File: src/rtl/os_mac_pe.sv
// Output-stationary systolic MAC cell: registered operand forwarding, two-stage
// multiply-accumulate with optional saturation, and a shadow drain register for tile unload.
module os_mac_pe #(
    parameter int WIDTH     = 8,
    parameter int ACC_WIDTH = 32,
    parameter int SATURATE  = 1
) (
    input  logic                 clk,
    input  logic                 rst_n,
    input  logic [WIDTH-1:0]     i_a_in,
    input  logic [WIDTH-1:0]     i_b_in,
    input  logic                 i_in_valid,
    input  logic                 i_acc_clear,
    input  logic                 i_signed_mode,
    output logic [WIDTH-1:0]     o_a_out,
    output logic [WIDTH-1:0]     o_b_out,
    output logic                 o_valid_out,
    output logic                 o_clear_out,
    output logic                 o_mode_out,
    input  logic                 i_drain_load,
    input  logic                 i_drain_shift,
    input  logic [ACC_WIDTH-1:0] i_drain_in,
    output logic [ACC_WIDTH-1:0] o_drain_out,
    output logic [ACC_WIDTH-1:0] o_result,
    output logic                 o_ovf
);

    localparam int EXT = ACC_WIDTH + 1 - 2 * WIDTH;
    localparam logic [ACC_WIDTH-1:0] ACC_MAX = {1'b0, {(ACC_WIDTH-1){1'b1}}};
    localparam logic [ACC_WIDTH-1:0] ACC_MIN = {1'b1, {(ACC_WIDTH-1){1'b0}}};

    logic [WIDTH-1:0]     r_a;
    logic [WIDTH-1:0]     r_b;
    logic                 r_valid;
    logic                 r_clear;
    logic                 r_mode;
    logic [ACC_WIDTH-1:0] r_acc;
    logic                 r_ovf;
    logic [ACC_WIDTH-1:0] r_drain;

    logic signed [2*WIDTH-1:0] w_prod_s;
    logic        [2*WIDTH-1:0] w_prod_u;
    logic        [ACC_WIDTH:0] w_prod_ext;
    logic        [ACC_WIDTH:0] w_sum;
    logic                      w_overflow;
    logic [ACC_WIDTH-1:0]      w_acc_next;
    logic                      w_ovf_next;

    // Stage 1: operands are forwarded unconditionally; clear is only meaningful on a valid beat
    always_ff @(posedge clk or negedge rst_n) begin
        if (!rst_n) begin
            r_a     <= '0;
            r_b     <= '0;
            r_valid <= 1'b0;
            r_clear <= 1'b0;
            r_mode  <= 1'b0;
        end else begin
            r_a     <= i_a_in;
            r_b     <= i_b_in;
            r_valid <= i_in_valid;
            r_clear <= i_acc_clear & i_in_valid;
            r_mode  <= i_signed_mode;
        end
    end

    assign w_prod_s   = $signed(r_a) * $signed(r_b);
    assign w_prod_u   = r_a * r_b;
    assign w_prod_ext = r_mode ? {{EXT{w_prod_s[2*WIDTH-1]}}, w_prod_s}
                               : {{EXT{1'b0}}, w_prod_u};
    assign w_sum      = {r_acc[ACC_WIDTH-1], r_acc} + w_prod_ext;
    assign w_overflow = w_sum[ACC_WIDTH] ^ w_sum[ACC_WIDTH-1];

    // A clear beat always fits, so only the accumulate path can overflow
    always_comb begin
        w_acc_next = r_acc;
        w_ovf_next = r_ovf;
        if (r_clear) begin
            w_acc_next = w_prod_ext[ACC_WIDTH-1:0];
            w_ovf_next = 1'b0;
        end else begin
            if (w_overflow && (SATURATE != 0)) begin
                w_acc_next = w_sum[ACC_WIDTH] ? ACC_MIN : ACC_MAX;
            end else begin
                w_acc_next = w_sum[ACC_WIDTH-1:0];
            end
            w_ovf_next = r_ovf | w_overflow;
        end
    end

    always_ff @(posedge clk or negedge rst_n) begin
        if (!rst_n) begin
            r_acc <= '0;
            r_ovf <= 1'b0;
        end else if (r_valid) begin
            r_acc <= w_acc_next;
            r_ovf <= w_ovf_next;
        end
    end

    // Load samples the pre-edge accumulator, so it can coincide with a new tile's clear beat
    always_ff @(posedge clk or negedge rst_n) begin
        if (!rst_n) begin
            r_drain <= '0;
        end else if (i_drain_load) begin
            r_drain <= r_acc;
        end else if (i_drain_shift) begin
            r_drain <= i_drain_in;
        end
    end

    assign o_a_out     = r_a;
    assign o_b_out     = r_b;
    assign o_valid_out = r_valid;
    assign o_clear_out = r_clear;
    assign o_mode_out  = r_mode;
    assign o_drain_out = r_drain;
    assign o_result    = r_acc;
    assign o_ovf       = r_ovf;

endmodule

File: config.mk
export PLATFORM = ihp-sg13g2
export DESIGN_NAME = os_mac_pe
export DESIGN_NICKNAME = d
export VERILOG_FILES = /design/src/rtl/os_mac_pe.sv
export SDC_FILE = /design/constraint.sdc
export NUM_CORES = 1
export LEC_CHECK = 0
export BUFFER_PORTS_ARGS = -buffer_cell sg13g2_buf_4
export CAP_MARGIN = 40
export CORE_UTILIZATION = 45
export CTS_CLUSTER_DIAMETER = 60
export DETAILED_ROUTE_END_ITERATION = 10
export GPL_TIMING_DRIVEN = 1
export PLACE_DENSITY = 0.61
export SLEW_MARGIN = 20
export SYNTH_ARGS = -nofsm -noshare
export SYNTH_HDL_FRONTEND = slang
export SYNTH_SLANG_ARGS = --single-unit
export TNS_END_PERCENT = 30
File: constraint.sdc
create_clock -name clk -period 5.2 [get_ports clk]
set_clock_uncertainty 0.15 [all_clocks]
set_input_delay 0.26 -clock clk [delete_from_list [all_inputs] [get_ports clk]]
set_output_delay 0.26 -clock clk [all_outputs]
set_load 0.005 [all_outputs]
[Word level (Yosys, flattened, before mapping)]
Cells that the tools add are included.
Widths: inputs -> output; s select.
Cells by class
  $add $sub $neg: 1
  bitwise gates (word level): 3
  muxes and demuxes: 7
  multipliers: 2
  reductions and logical operators: 1
Operators with widths (number)
  $mux 32: 5
  $add 33x33->33: 1
  $mux 33: 1
  $mul 8x8->16: 2
  $reduce_bool 2->1: 1
  $and 1x1->1: 1
  $mux 1: 1
  $or 1x1->1: 1
  $xor 1x1->1: 1
Storage, ports and cells
  bits in registers: 84
  word-level logic and storage cells: 22
  input port bits: 55
  output and inout bits: 84

[Depth between registers and ports, before layout]
Gate-level depths: netlist of run 1.
  word-level depth: 6
  mapped depth: 34
  depth with buffers taken out: 23

[Worst setup path before layout of run 1]
No wires, ideal clock.
  path kind: register to register
  start point: register r_b[5], in the netlist o_b_out[5]
  end point: register r_acc[19], in the netlist o_result[19]
  period minus slack after synthesis: 4.071 ns
  data required time: 4.926 ns
  setup slack: 1.129 ns
  setup time: 0.124 ns
  cell stages (with the launch flop): 32
  arrival: 3.797 ns
  path buffers: 8
  cell sequence: dfrbpq_1 -> buf_4 -> nand2_1 -> xnor2_1 -> buf_2 -> a21o_1 -> a221oi_1 -> xnor2_1 -> xnor2_1 -> or3_1 -> buf_1 -> a22oi_1 -> or3_1 -> buf_4 -> a221oi_1 -> a21oi_1 -> a221oi_1 -> xnor2_1 -> mux2_1 -> buf_8 -> nand2_1 -> a221oi_1 -> nor3_2 -> a21oi_2 -> o21ai_1 -> buf_4 -> buf_16 -> and2_1 -> buf_4 -> mux2_1 -> nor4_2 -> o21ai_1
Between the ends
  word-level cells in the longest chain between the ends: 6
  elaborated cells between the ends (all ways): 8
  classes of those cells: add/sub: 1; mul: 2; mux: 4; bitwise: 1
Ends and longest elaborated chain
  start, declared: RTL line 33  | logic [WIDTH-1:0] r_b;
  start signal, assigned: RTL line 59  | r_b <= i_b_in;
  $mul 8x8->16 (on tied branches): RTL line 67, 66
  $mux 33 *: RTL line 68  | assign w_prod_ext = r_mode ? {{EXT{w_prod_s[2*WIDTH-1]}}, w_prod_s}
  $add 33x33->33: RTL line 70  | assign w_sum = {r_acc[ACC_WIDTH-1], r_acc} + w_prod_ext;
  $mux 32 / $xor 1x1->1 (equally long branches): RTL line 82, 71
  $mux 32: RTL line 81  | if (w_overflow && (SATURATE != 0)) begin
  $mux 32 *: RTL line 77  | if (r_clear) begin
  end signal, assigned: RTL line 95  | r_acc <= w_acc_next;
  end, declared: RTL line 37  | logic [ACC_WIDTH-1:0] r_acc;
Mark *: on every way between the ends. The rest lies on a longest branch, timed or not.
A chain may end at the register's enable or synchronous reset.

[Worst setup path in the final report of run 1]
  start point: register r_b[2], in the netlist o_b_out[2]
  end point: register r_acc[27], in the netlist o_result[27]
The elaborated chain is that of the path after synthesis.

==> out/metrics.yaml, run 1 <==
floorplan:
  start_util_pct: 45.5
  die_w_um: 253
  coreArea_um2: 46800
  io_pins: 139
  nWellTaps: 0
  dieHeight_um: 253
  dieArea_um2: 63900
  num_rows: 57
sta:
  max_slew_margin_pct: 82.0
  finalSetupViolations: 0
  fin_crit_ps: 4790
  fin_crit_sh_pct: 92.1
  slew_viol_final: 0
  hold_viol: 0
  fmax_mhz: 209
  worst_pin_slew_ps: 452
  drv_fanout: 1
  tns_ps: 0
status:
  status: "finished with violations"
  violations: "max-fanout violations"
yosys:
  ys_top_cells_by_area: "dfrbpq_1 19%, xnor2_1 8.4%, o21ai_1 7.2%"
  synth.avg_cell_area_um2: 11.8
  ys_seq_elements: 84
  synth_top_cell_area_share_pct: 19.3
  syn_nets: 1856
  netlist_area_um2: 21300
  synth_top_cell_by_area: "dfrbpq_1"
  synth_most_common_cell: "nand2_1"
  yosys_warnings: 1
  yosysSeqAreaShare_pct: 19.3
  ys_types: 37
  synth.top_cells.by_count: "211 x nand2_1, 169 x o21ai_1, 161 x a21oi_1"
  synth_ff_type: "dfrbpq_1"
  syn_inst: 1801
critical_path:
  crit_arrival_ps: 4810
  start_kind: "register"
  r2r_start: "o_b_out[2]"
  slowest_stage: "dfrbpq_1"
  cp_max_fo: 8
  crit-reg2reg-capture: "o_result[27]"
  critical_path_class: "register to register"
  reg2reg_depth: 29
  rrSetupSlack_ps: 410
  critPathRequiredTime_ps: 5220
  cp_slowest_stage_delay_ps: 240
  cp-end-kind: "register"
clock_tree:
  insertion_delay_ps: 300
  cts_buffer_depth: 2
  cts_root_buf: "buf_8"
  cts_tree: "done"
  htree_num_levels: 4
  cts.sinks: 84
  path_clk_slew_ps: 30
  cts-buffers-inserted: 17
power_and_ir_drop:
  power_density_nw_per_um2: 173
  vdd_drop_max_mv: 6.16
  power_leakage_nw: 1550
worst_hold_path:
  hold_path_end: "o_drain_out[30]"
  hp-class: "input pin to register"
  hold_depth: 3
  hp-start: "i_drain_in[30]"
cells_and_area:
  drive_gt1_share_pct: 9.23
  n_antenna_cell: 0
  utilization_pct: 51.6
  layout.nets: 2039
  syn_to_final_growth_pct: 13.3
global_routing:
  grt_use_total_pct: 9.91
  grt_max_degree: 17
  grt_pass1_wl_um: 77700
  antenna_found_initial: 0
  grt-ovfl-total: 0
  grt_pass1_vias: 12400
detailed_routing:
  drc: 0
  drt-total-wl_um: 49300
  vias: 12800
  wl_metal3_um: 23700
  ant_nets: 0
  drtPass1Iterations: 5
  wl_metal4_um: 1730
  vias_per_cell: 6.40
  drt-initial-drc-count: 846
  routedWlPerCell_um: 24.7
  route.layer.metal2.wl_um: 23900
placed_design:
  routabilityCongestion: 0.545
  hpwl_um: 40500
  port_buffers: 138
run:
  cap_violations: 0
## timing repair
| item | 4_1_cts | 5_1_grt |
|---|---|---|
| hold endpoints to repair | 36 | 3 |
| endpoints found under the setup margin | 0 | 33 |
| hold buffers | 35 | 1 |
| setup buffers | 0 | 31 |
| resized for setup | 0 | 1 |
## worst max-delay path, delay by kind of cell (launching register included)
| kind | cells | cell delay, ps |
|---|---|---|
| buf+inv | 6 | 910 |
| flops | 1 | 240 |
| compound gates | 10 | 1190 |
| xor+xnor | 4 | 680 |
| mux | 1 | 180 |
| simple gates | 8 | 1300 |
## logic make-up (layout without fill, tap and decap cells)
logic type / Yosys count / count (layout) / share of synthesized area (%)
AOI/OAI and AO/OA: 491 / 491 / 23.5
DFF: 84 / 84 / 19.3
buffers and inverters: 268 / 461 / 11.1
xor gates and xnor gates: 172 / 172 / 11.7
muxes: 43 / 43 / 3.66
and+or+nand+nor: 743 / 743 / 30.7
## how the worst max path moves through the flow
| stage | from | end | slack, ps | cells after the start |
|---|---|---|---|---|
| global placement | o_b_out[3] | o_result[27] | 240 | 26 |
| floorplan | o_b_out[5] | o_result[19] | 1130 | 31 |
| finish | o_b_out[2] | o_result[27] | 410 | 29 |
| global route | o_b_out[2] | o_result[2] | -10 | 28 |
| detailed placement | o_b_out[2] | o_result[27] | 110 | 25 |
| CTS | o_b_out[2] | o_result[27] | 120 | 25 |
## metrics by stage
step	total power [mW]	hold slack, ps	std cells	worst slack [ps]	area, um^2
after floorplan	2.93	119	1801	1130	21300
after global placement	3.41	155	1898	244	22500
after detailed placement	3.44	158	1898	115	22500
after CTS	4.17	1.09	1962	119	23900
after global routing	4.49	23.2	1994	-10.1	24200
final	4.18	38.2	1994	410	24200
## metal layers
metal / up-vias / global-route usage, % / part of all wire (%)
Metal1: 6638 / - / -
Metal2: 5776 / 23.0 / 48
Metal3: 332 / 17.0 / 48
Metal4: 6 / 0.176 / 3.5
Metal5: - / 0 / 0.11
## sequential cells by signal, summed over array words and instances, names as in the netlist
name         flops
o_valid_out      1
o_drain_out     32
o_clear_out      1
o_mode_out       1
o_result        32
o_ovf            1
o_b_out          8
o_a_out          8
## layout make-up
class | instances | area [um^2]
fillers | 2813 | 22700
repair buffers | 376 | 4080
inverters | 56 | 307
clock buffers | 17 | 749
multi-input cells | 1449 | 14800
flip-flops and latches | 84 | 4120
clock inverters | 12 | 65.3
## cell usage in the layout, fill, tap and decap left out, drive strengths merged, types with 22 or more instances in the layout
| master | instances |
|---|---|
| inv | 68 |
| dlygate4sd3 | 36 |
| nand2 | 215 |
| nor2 | 138 |
| or2 | 22 |
| dfrbpq | 84 |
| nand4 | 36 |
| nand2b | 30 |
| mux2 | 43 |
| a221oi | 39 |
| o21ai | 169 |
| and3 | 22 |
| nor3 | 50 |
| a21o | 60 |
| nand3 | 70 |
| buf | 357 |
| a22oi | 58 |
| and2 | 54 |
| xnor2 | 123 |
| a21oi | 165 |
| xor2 | 49 |
| nor2b | 38 |
## report_power, final
| group | switching, mW | internal [mW] | total, mW |
|---|---|---|---|
| Sequential | 0.128 | 1.10 | 1.22 |
| Clock | 0.229 | 0.467 | 0.697 |
| Combinational | 1.21 | 1.06 | 2.26 |
(Power assumes the default switching activity.)
==> inputs of run 2 (changes only) <==
--- a/config.mk
+++ b/config.mk
@@ -11,7 +11,9 @@
 export CTS_CLUSTER_DIAMETER = 60
 export DETAILED_ROUTE_END_ITERATION = 10
 export GPL_TIMING_DRIVEN = 1
+export HOLD_SLACK_MARGIN = 0.02
 export PLACE_DENSITY = 0.61
+export RECOVER_POWER = 50
 export SLEW_MARGIN = 20
 export SYNTH_ARGS = -nofsm -noshare
 export SYNTH_HDL_FRONTEND = slang
==> constraint.sdc (replaced) <==
create_clock -name clk -period 4.8 [get_ports clk]
set_clock_uncertainty 0.15 [all_clocks]
set_input_delay 0.24 -clock clk [delete_from_list [all_inputs] [get_ports clk]]
set_output_delay 0.24 -clock clk [all_outputs]
set_load 0.005 [all_outputs]
==> run 2 against run 1 <==
Net effect: the run still ends with max-fanout violations unresolved; global-route usage increased by 0.051 points; worst hold slack better by 29 ps; clock power increased by 9.0%; sequential cell count did not move; critical path depth is 1 lower; largest cell class unchanged.
==> out/metrics.yaml, run 2 (synthesis results as in run 1) <==
worst_hold_path:
  hp-class: "input pin to register"  # unchanged
  hold_path_end: "o_drain_out[20]"  # was o_drain_out[30]
  hp-start: "i_drain_in[20]"  # was i_drain_in[30]
  hold_depth: 4  # was 3
sta:
  max_slew_margin_pct: 84.2  # was 82.0%
  hold_viol: 0  # unchanged
  fin_crit_sh_pct: 93.2  # was 92.1%
  fin_crit_ps: 4470  # was 4790 ps
  worst_slack_ps: 326  # was 410 ps
  worst_pin_slew_ps: 397  # was 452 ps
  finalSetupViolations: 0  # unchanged
  drv_fanout: 1  # unchanged
  tns_ps: 0  # unchanged
  holdWs_ps: 67.4  # was 38.2 ps
  fmax_mhz: 224  # was 209 MHz
  slew_viol_final: 0  # unchanged
clock_tree:
  cts_buffer_depth: 2  # unchanged
  cts_tree: "done"  # unchanged
  cts.sinks: 84  # unchanged
  cts_root_buf: "buf_8"  # unchanged
  path_clk_slew_ps: 30  # about the same
  htree_num_levels: 4  # unchanged
  cts-buffers-inserted: 17  # unchanged
  insertion_delay_ps: 310  # was 300 ps
detailed_routing:
  vias_per_cell: 6.28  # was 6.40
  drc: 0  # unchanged
  drt-total-wl_um: 49400  # was 49300 um
  vias: 12900  # was 12800
  drtPass1Iterations: 5  # unchanged
  routedWlPerCell_um: 24.1  # was 24.7 um
  drt-initial-drc-count: 618  # was 846
  ant_nets: 0  # unchanged
cells_and_area:
  utilization_pct: 52.8  # was 51.6%
  drive_gt1_share_pct: 6.92  # was 9.23%
  n_fill_cell: 2839  # was 2813
  layout.nets: 2097  # was 2039
  final_common_cell: "buf_1"  # was nand2_1
  syn_to_final_growth_pct: 16.0  # was 13.3%
  final_area_um2: 24800  # was 24200 um^2
  n_antenna_cell: 0  # unchanged
  most-common-layout-cells: "221 x buf_1, 210 x nand2_1, 169 x o21ai_1, 160 x a21oi_1, 136 x nor2_1"  # was 211 x nand2_1, 189 x buf_1, 169 x o21ai_1, 160 x a21oi_1, 138 x buf_4
placed_design:
  port_buffers: 138  # unchanged
  postPlaceCellArea_um2: 23000  # was 22500 um^2
  routabilityCongestion: 0.543  # was 0.545
  hpwl_um: 40700  # was 40500 um
  pre_cts_ws_ps: 134  # was 115 ps
status:
  status: "finished with violations"  # unchanged
  violations: "max-fanout violations"  # unchanged
critical_path:
  reg2reg_depth: 28  # was 29
  rrSetupSlack_ps: 330  # was 410 ps
  cp_max_fo: 8  # unchanged
  start_kind: "register"  # unchanged
  crit-reg2reg-capture: "o_result[19]"  # was o_result[27]
  critPathRequiredTime_ps: 4830  # was 5220 ps
  r2r_start: "o_b_out[5]"  # was o_b_out[2]
  slowest_stage: "dfrbpq_1"  # unchanged
  cp_slowest_stage_delay_ps: 270  # was 240 ps
  critical_path_class: "register to register"  # unchanged
  crit_top_cell: "a221oi_1"
  crit_arrival_ps: 4510  # was 4810 ps
  cp-end-kind: "register"  # unchanged
global_routing:
  grt_max_degree: 17  # unchanged
  grt-ovfl-total: 0  # unchanged
  grt_use_total_pct: 9.96  # was 9.91%
  grt_pass1_vias: 12600  # was 12400
  antenna_found_initial: 0  # unchanged
  grt_pass1_wl_um: 78500  # was 77700 um
floorplan:
  start_util_pct: 45.5  # unchanged
  coreArea_um2: 46800  # unchanged
  num_rows: 57  # unchanged
  nWellTaps: 0  # unchanged
  dieHeight_um: 253  # unchanged
  io_pins: 139  # unchanged
  dieArea_um2: 63900  # unchanged
  die_w_um: 253  # unchanged
power_and_ir_drop:
  pwr-share-seq_pct: 28.8  # was 29.2%
  power_density_nw_per_um2: 185  # was 173 nW/um^2
  power.switching_mw: 1.71  # was 1.56 mW
  swShare_pct: 37.3  # was 37.4%
  combPwrFrac_pct: 54.6  # was 54.1%
  p_int_mw: 2.88  # was 2.62 mW
  power_leakage_nw: 1500  # was 1550 nW
  power.share.clock_pct: 16.6  # was 16.7%
  vdd_drop_max_mv: 5.00  # was 6.16 mV
run:
  cap_violations: 0  # unchanged
## run 2: changes by cell type in the layout (fill, tap and decap cells not counted)
cell	delta
buf_2	+16
nand2_1	-1
buf_4	-65
dlygate4sd3_1	+7
dlygate4sd2_1	+64
buf_8	+4
buf_1	+32
nand2_2	+1
nor2_1	-1
nor4_2	+1
nor2_2	+1
nor4_1	-1
## run 2: worst max-delay path by stage
stage                     from            to  slack (ps)  cells after the start
floorplan           o_b_out[5]  o_result[19]         730                     31
global placement    o_a_out[1]  o_result[22]         160                     27
detailed placement  o_a_out[1]  o_result[22]         130                     27
CTS                 o_a_out[1]  o_result[19]         150                     25
global route        o_b_out[3]   o_result[1]         -30                     28
finish              o_b_out[5]  o_result[19]         330                     28
## run 2: area by class of cell
cell class / instances / area, um^2 / area share (%)
Clock buffer: 17 / 749 / 3.03
Clock inverter: 12 / 65.3 / 0.264
Timing Repair Buffer: 434 / 4650 / 18.8
Sequential cell: 84 / 4120 / 16.6
Inverter: 56 / 307 / 1.24
Multi-Input combinational cell: 1449 / 14900 / 60.1
## run 2: power groups by stage
stage | clock network [mW] | registers, mW | logic, mW
final | 0.760 | 1.32 | 2.51
after global routing | 0.806 | 1.35 | 2.77
after CTS | 0.775 | 1.33 | 2.47
after detailed placement | 0 | 1.34 | 2.43
after global placement | 0 | 1.34 | 2.39
after floorplan | 0 | 1.25 | 1.93
## run 2: what timing repair did
action                                 in CTS  in global routing
hold buffers                               43                  0
gates resized for setup                     0                  7
setup buffers                               0                 30
endpoints found under the hold margin      41                  0
setup endpoints to repair                   0                 33
## run 2: layer usage
layer | up-vias | wire length [um] | global-route usage (%) | share of wire (%)
Metal5 | - | 35 | 0 | 0.071
Metal4 | 4 | 1440 | 0.203 | 2.9
Metal3 | 278 | 23300 | 16.9 | 47
Metal2 | 5844 | 24700 | 23.4 | 50
Metal1 | 6752 | - | - | -
## run 2: through the flow
step	total power, mW	cells
2_1_floorplan	3.18	1801
3_3_place_gp	3.72	1950
3_5_place_dp	3.77	1950
4_1_cts	4.57	2022
5_1_grt	4.93	2052
6_report	4.59	2052
## run 2: critical path: cells and delay by family (launching register included)
family,cells,cell delay [ps]
xor gates and xnor gates,3,560
muxes,2,410
buffers and inverters,5,670
AOI/OAI and AO/OA,10,1270
DFF,1,270
and+or+nand+nor,8,1030
==> inputs of run 3 (changes only) <==
--- a/config.mk
+++ b/config.mk
@@ -5,14 +5,14 @@
 export SDC_FILE = /design/constraint.sdc
 export NUM_CORES = 1
 export LEC_CHECK = 0
+export ABC_AREA = 1
 export BUFFER_PORTS_ARGS = -buffer_cell sg13g2_buf_4
-export CAP_MARGIN = 40
 export CORE_UTILIZATION = 45
-export CTS_CLUSTER_DIAMETER = 60
+export CTS_CLUSTER_DIAMETER = 50
 export DETAILED_ROUTE_END_ITERATION = 10
 export GPL_TIMING_DRIVEN = 1
 export HOLD_SLACK_MARGIN = 0.02
-export PLACE_DENSITY = 0.61
+export PLACE_DENSITY = 0.62
 export RECOVER_POWER = 50
 export SLEW_MARGIN = 20
 export SYNTH_ARGS = -nofsm -noshare
==> run 3 against run 2 <==
Net effect: the flow still finishes with violations (max-fanout violations); sequential power is 3% higher; sequential share of layout area is 3.4 points higher; die area is 19% lower; fmax up 0.62%; cell area shrank 17%; worst hold slack improved by 81 ps; combinational power grew 7%; critical path depth grew 13; critical endpoint is now o_result[1]; largest cell class unchanged; largest power group unchanged.
==> out/metrics.yaml, run 3 <==
critical_path:
  cp_max_fo: 8  # unchanged
  cp-end-kind: "register"  # unchanged
  rrSetupSlack_ps: 350  # was 330 ps
  start_kind: "register"  # unchanged
  crit-reg2reg-capture: "o_result[1]"  # was o_result[19]
  critPathRequiredTime_ps: 4820  # was 4830 ps
  cp_slowest_stage_delay_ps: 240  # was 270 ps
  critical_path_class: "register to register"  # unchanged
  crit_top_cell: "nand2_2"  # was a221oi_1
  slowest_stage: "dfrbpq_2"  # was dfrbpq_1
  reg2reg_depth: 41  # was 28
  crit_arrival_ps: 4470  # was 4510 ps
  r2r_start: "o_a_out[1]"  # was o_b_out[5]
cells_and_area:
  drive_gt1_share_pct: 15.1  # was 6.92%
  n_antenna_cell: 0  # unchanged
  utilization_pct: 56.8  # was 52.8%
  syn_to_final_growth_pct: 23.2  # was 16.0%
  final_area_um2: 20700  # was 24800 um^2
  final_common_cell: "nand2_1"  # was buf_1
  most-common-layout-cells: "202 x nand2_1, 197 x inv_1, 131 x xnor2_1, 108 x buf_1, 99 x nor2_1"  # was 221 x buf_1, 210 x nand2_1, 169 x o21ai_1, 160 x a21oi_1, 136 x nor2_1
  layout.nets: 1738  # was 2097
clock_tree:
  cts-buffers-inserted: 17  # unchanged
  path_clk_slew_ps: 30  # about the same
  htree_num_levels: 4  # unchanged
  cts.sinks: 84  # unchanged
  cts_tree: "done"  # unchanged
  cts_buffer_depth: 2  # unchanged
  cts_root_buf: "buf_8"  # unchanged
  insertion_delay_ps: 310  # about the same
detailed_routing:
  route.layer.metal2.wl_um: 19800  # was 24700 um
  wl_metal4_um: 712  # was 1440 um
  top_layer_used: "Metal5"  # unchanged
  wl_metal3_um: 17000  # was 23300 um
  drt-initial-drc-count: 404  # was 618
  ant_nets: 0  # unchanged
  vias_per_cell: 5.57  # was 6.28
  routedWlPerCell_um: 22.2  # was 24.1 um
  vias: 9429  # was 12900
  drt-total-wl_um: 37500  # was 49400 um
  drc: 0  # unchanged
  drtPass1Iterations: 4  # was 5
yosys:
  synth_most_common_cell: "nand2_1"  # unchanged
  ys_seq_elements: 84  # unchanged
  syn_inst: 1397  # was 1801
  syn_nets: 1452  # was 1856
  ys_top_cells_by_area: "dfrbpq_1 25%, xnor2_1 11%, nand2_1 9.1%"  # was dfrbpq_1 19%, xnor2_1 8.4%, o21ai_1 7.2%
  yosysSeqAreaShare_pct: 24.5  # was 19.3%
  synth_top_cell_area_share_pct: 24.5  # was 19.3%
  synth.avg_cell_area_um2: 12.0  # was 11.8 um^2
  synth.top_cells.by_count: "211 x nand2_1, 186 x inv_1, 131 x xnor2_1"  # was 211 x nand2_1, 169 x o21ai_1, 161 x a21oi_1
  yosys_warnings: 1  # unchanged
  synth_top_cell_by_area: "dfrbpq_1"  # unchanged
  ys_types: 33  # was 37
  synth_ff_type: "dfrbpq_1"  # unchanged
  netlist_area_um2: 16800  # was 21300 um^2
worst_hold_path:
  hold_path_end: "o_drain_out[11]"  # was o_drain_out[20]
  hp-class: "register to register"  # was input pin to register
  hp-start: "o_drain_out[11]"  # was i_drain_in[20]
  hold_depth: 2  # was 4
status:
  status: "finished with violations"  # unchanged
  violations: "max-fanout violations"  # unchanged
global_routing:
  antenna_found_initial: 0  # unchanged
  grt_pass1_wl_um: 59000  # was 78500 um
  grt_pass1_vias: 9347  # was 12600
  grt_max_degree: 17  # unchanged
  grt_use_total_pct: 9.51  # was 9.96%
  grt-ovfl-total: 0  # unchanged
sta:
  fin_crit_sh_pct: 92.6  # was 93.2%
  drv_fanout: 1  # unchanged
  worst_pin_slew_ps: 274  # was 397 ps
  fmax_mhz: 225  # was 224 MHz
  slew_viol_final: 0  # unchanged
  max_slew_margin_pct: 89.1  # was 84.2%
  finalSetupViolations: 0  # unchanged
  fin_crit_ps: 4450  # was 4470 ps
  holdWs_ps: 149  # was 67.4 ps
  tns_ps: 0  # unchanged
  hold_viol: 0  # unchanged
floorplan:
  start_util_pct: 46.1  # was 45.5%
  dieHeight_um: 228  # was 253 um
  die_w_um: 228  # was 253 um
  num_rows: 50  # was 57
  io_pins: 139  # unchanged
  coreArea_um2: 36400  # was 46800 um^2
  dieArea_um2: 52000  # was 63900 um^2
  nWellTaps: 0  # unchanged
power_and_ir_drop:
  power_leakage_nw: 1110  # was 1500 nW
  vdd_drop_max_mv: 6.68  # was 5.00 mV
  power_mw: 4.82  # was 4.59 mW
  power_density_nw_per_um2: 233  # was 185 nW/um^2
placed_design:
  port_buffers: 138  # unchanged
  postPlaceCellArea_um2: 18400  # was 23000 um^2
  hpwl_um: 29900  # was 40700 um
  routabilityCongestion: 0.536  # was 0.543
run:
  cap_violations: 0  # unchanged
## run 3: cell families after synthesis
family / count (synthesis) / share of synthesized area, %
buffers and inverters: 250 / 12.3
XOR/XNOR: 178 / 15.4
flip-flops: 84 / 24.5
AO/OA/AOI/OAI: 264 / 16.2
AND/OR/NAND/NOR: 621 / 31.5
## run 3: area by class of cell
class | instances | area [um^2]
Clock inverter | 12 | 65.3
Timing Repair Buffer | 321 | 3950
Fill cell | 2101 | 15700
Clock buffer | 17 | 749
Inverter | 196 | 1100
Sequential cell | 84 | 4130
Multi-Input combinational cell | 1063 | 10700
## run 3: power by group
part,internal [mW],total [mW],switching [mW]
combinational,1.21,2.69,1.47
clock,0.507,0.770,0.262
sequential,1.24,1.36,0.125
## run 3: worst max path at each step
stage	from	endpoint	slack [ps]
after CTS	o_a_out[1]	o_result[9]	170
after global routing	o_a_out[1]	o_result[11]	-50
after detailed placement	o_a_out[1]	o_result[9]	210
final	o_a_out[1]	o_result[1]	350
after global placement	o_a_out[1]	o_result[14]	280
after floorplan	o_a_out[1]	o_result[26]	970
## run 3: per-layer routing
layer	global-route usage (%)	vias to the layer above
Metal1	-	5137
Metal2	22.8	4154
Metal3	15.9	135
Metal4	0	3
Metal5	0	-
## run 3: timing repair
item,4_1_cts,5_1_grt
setup endpoints to repair,0,33
hold endpoints to repair,54,0
setup buffers,0,55
hold buffers,53,0
gates resized for setup,0,58
## run 3: worst max-delay path, delay by kind of cell, from the launching register on
family                 cells  cell delay, ps
AND/OR/NAND/NOR           29            2500
buffers and inverters      4             470
flip-flops                 1             240
AO/OA/AOI/OAI              3             260
XOR/XNOR                   5             650
## run 3: metrics by stage
stage | setup slack (ps) | instances
after floorplan | 968 | 1397
final | 354 | 1693
after CTS | 172 | 1638
after global placement | 279 | 1556
after global routing | -53.5 | 1693
after detailed placement | 208 | 1556
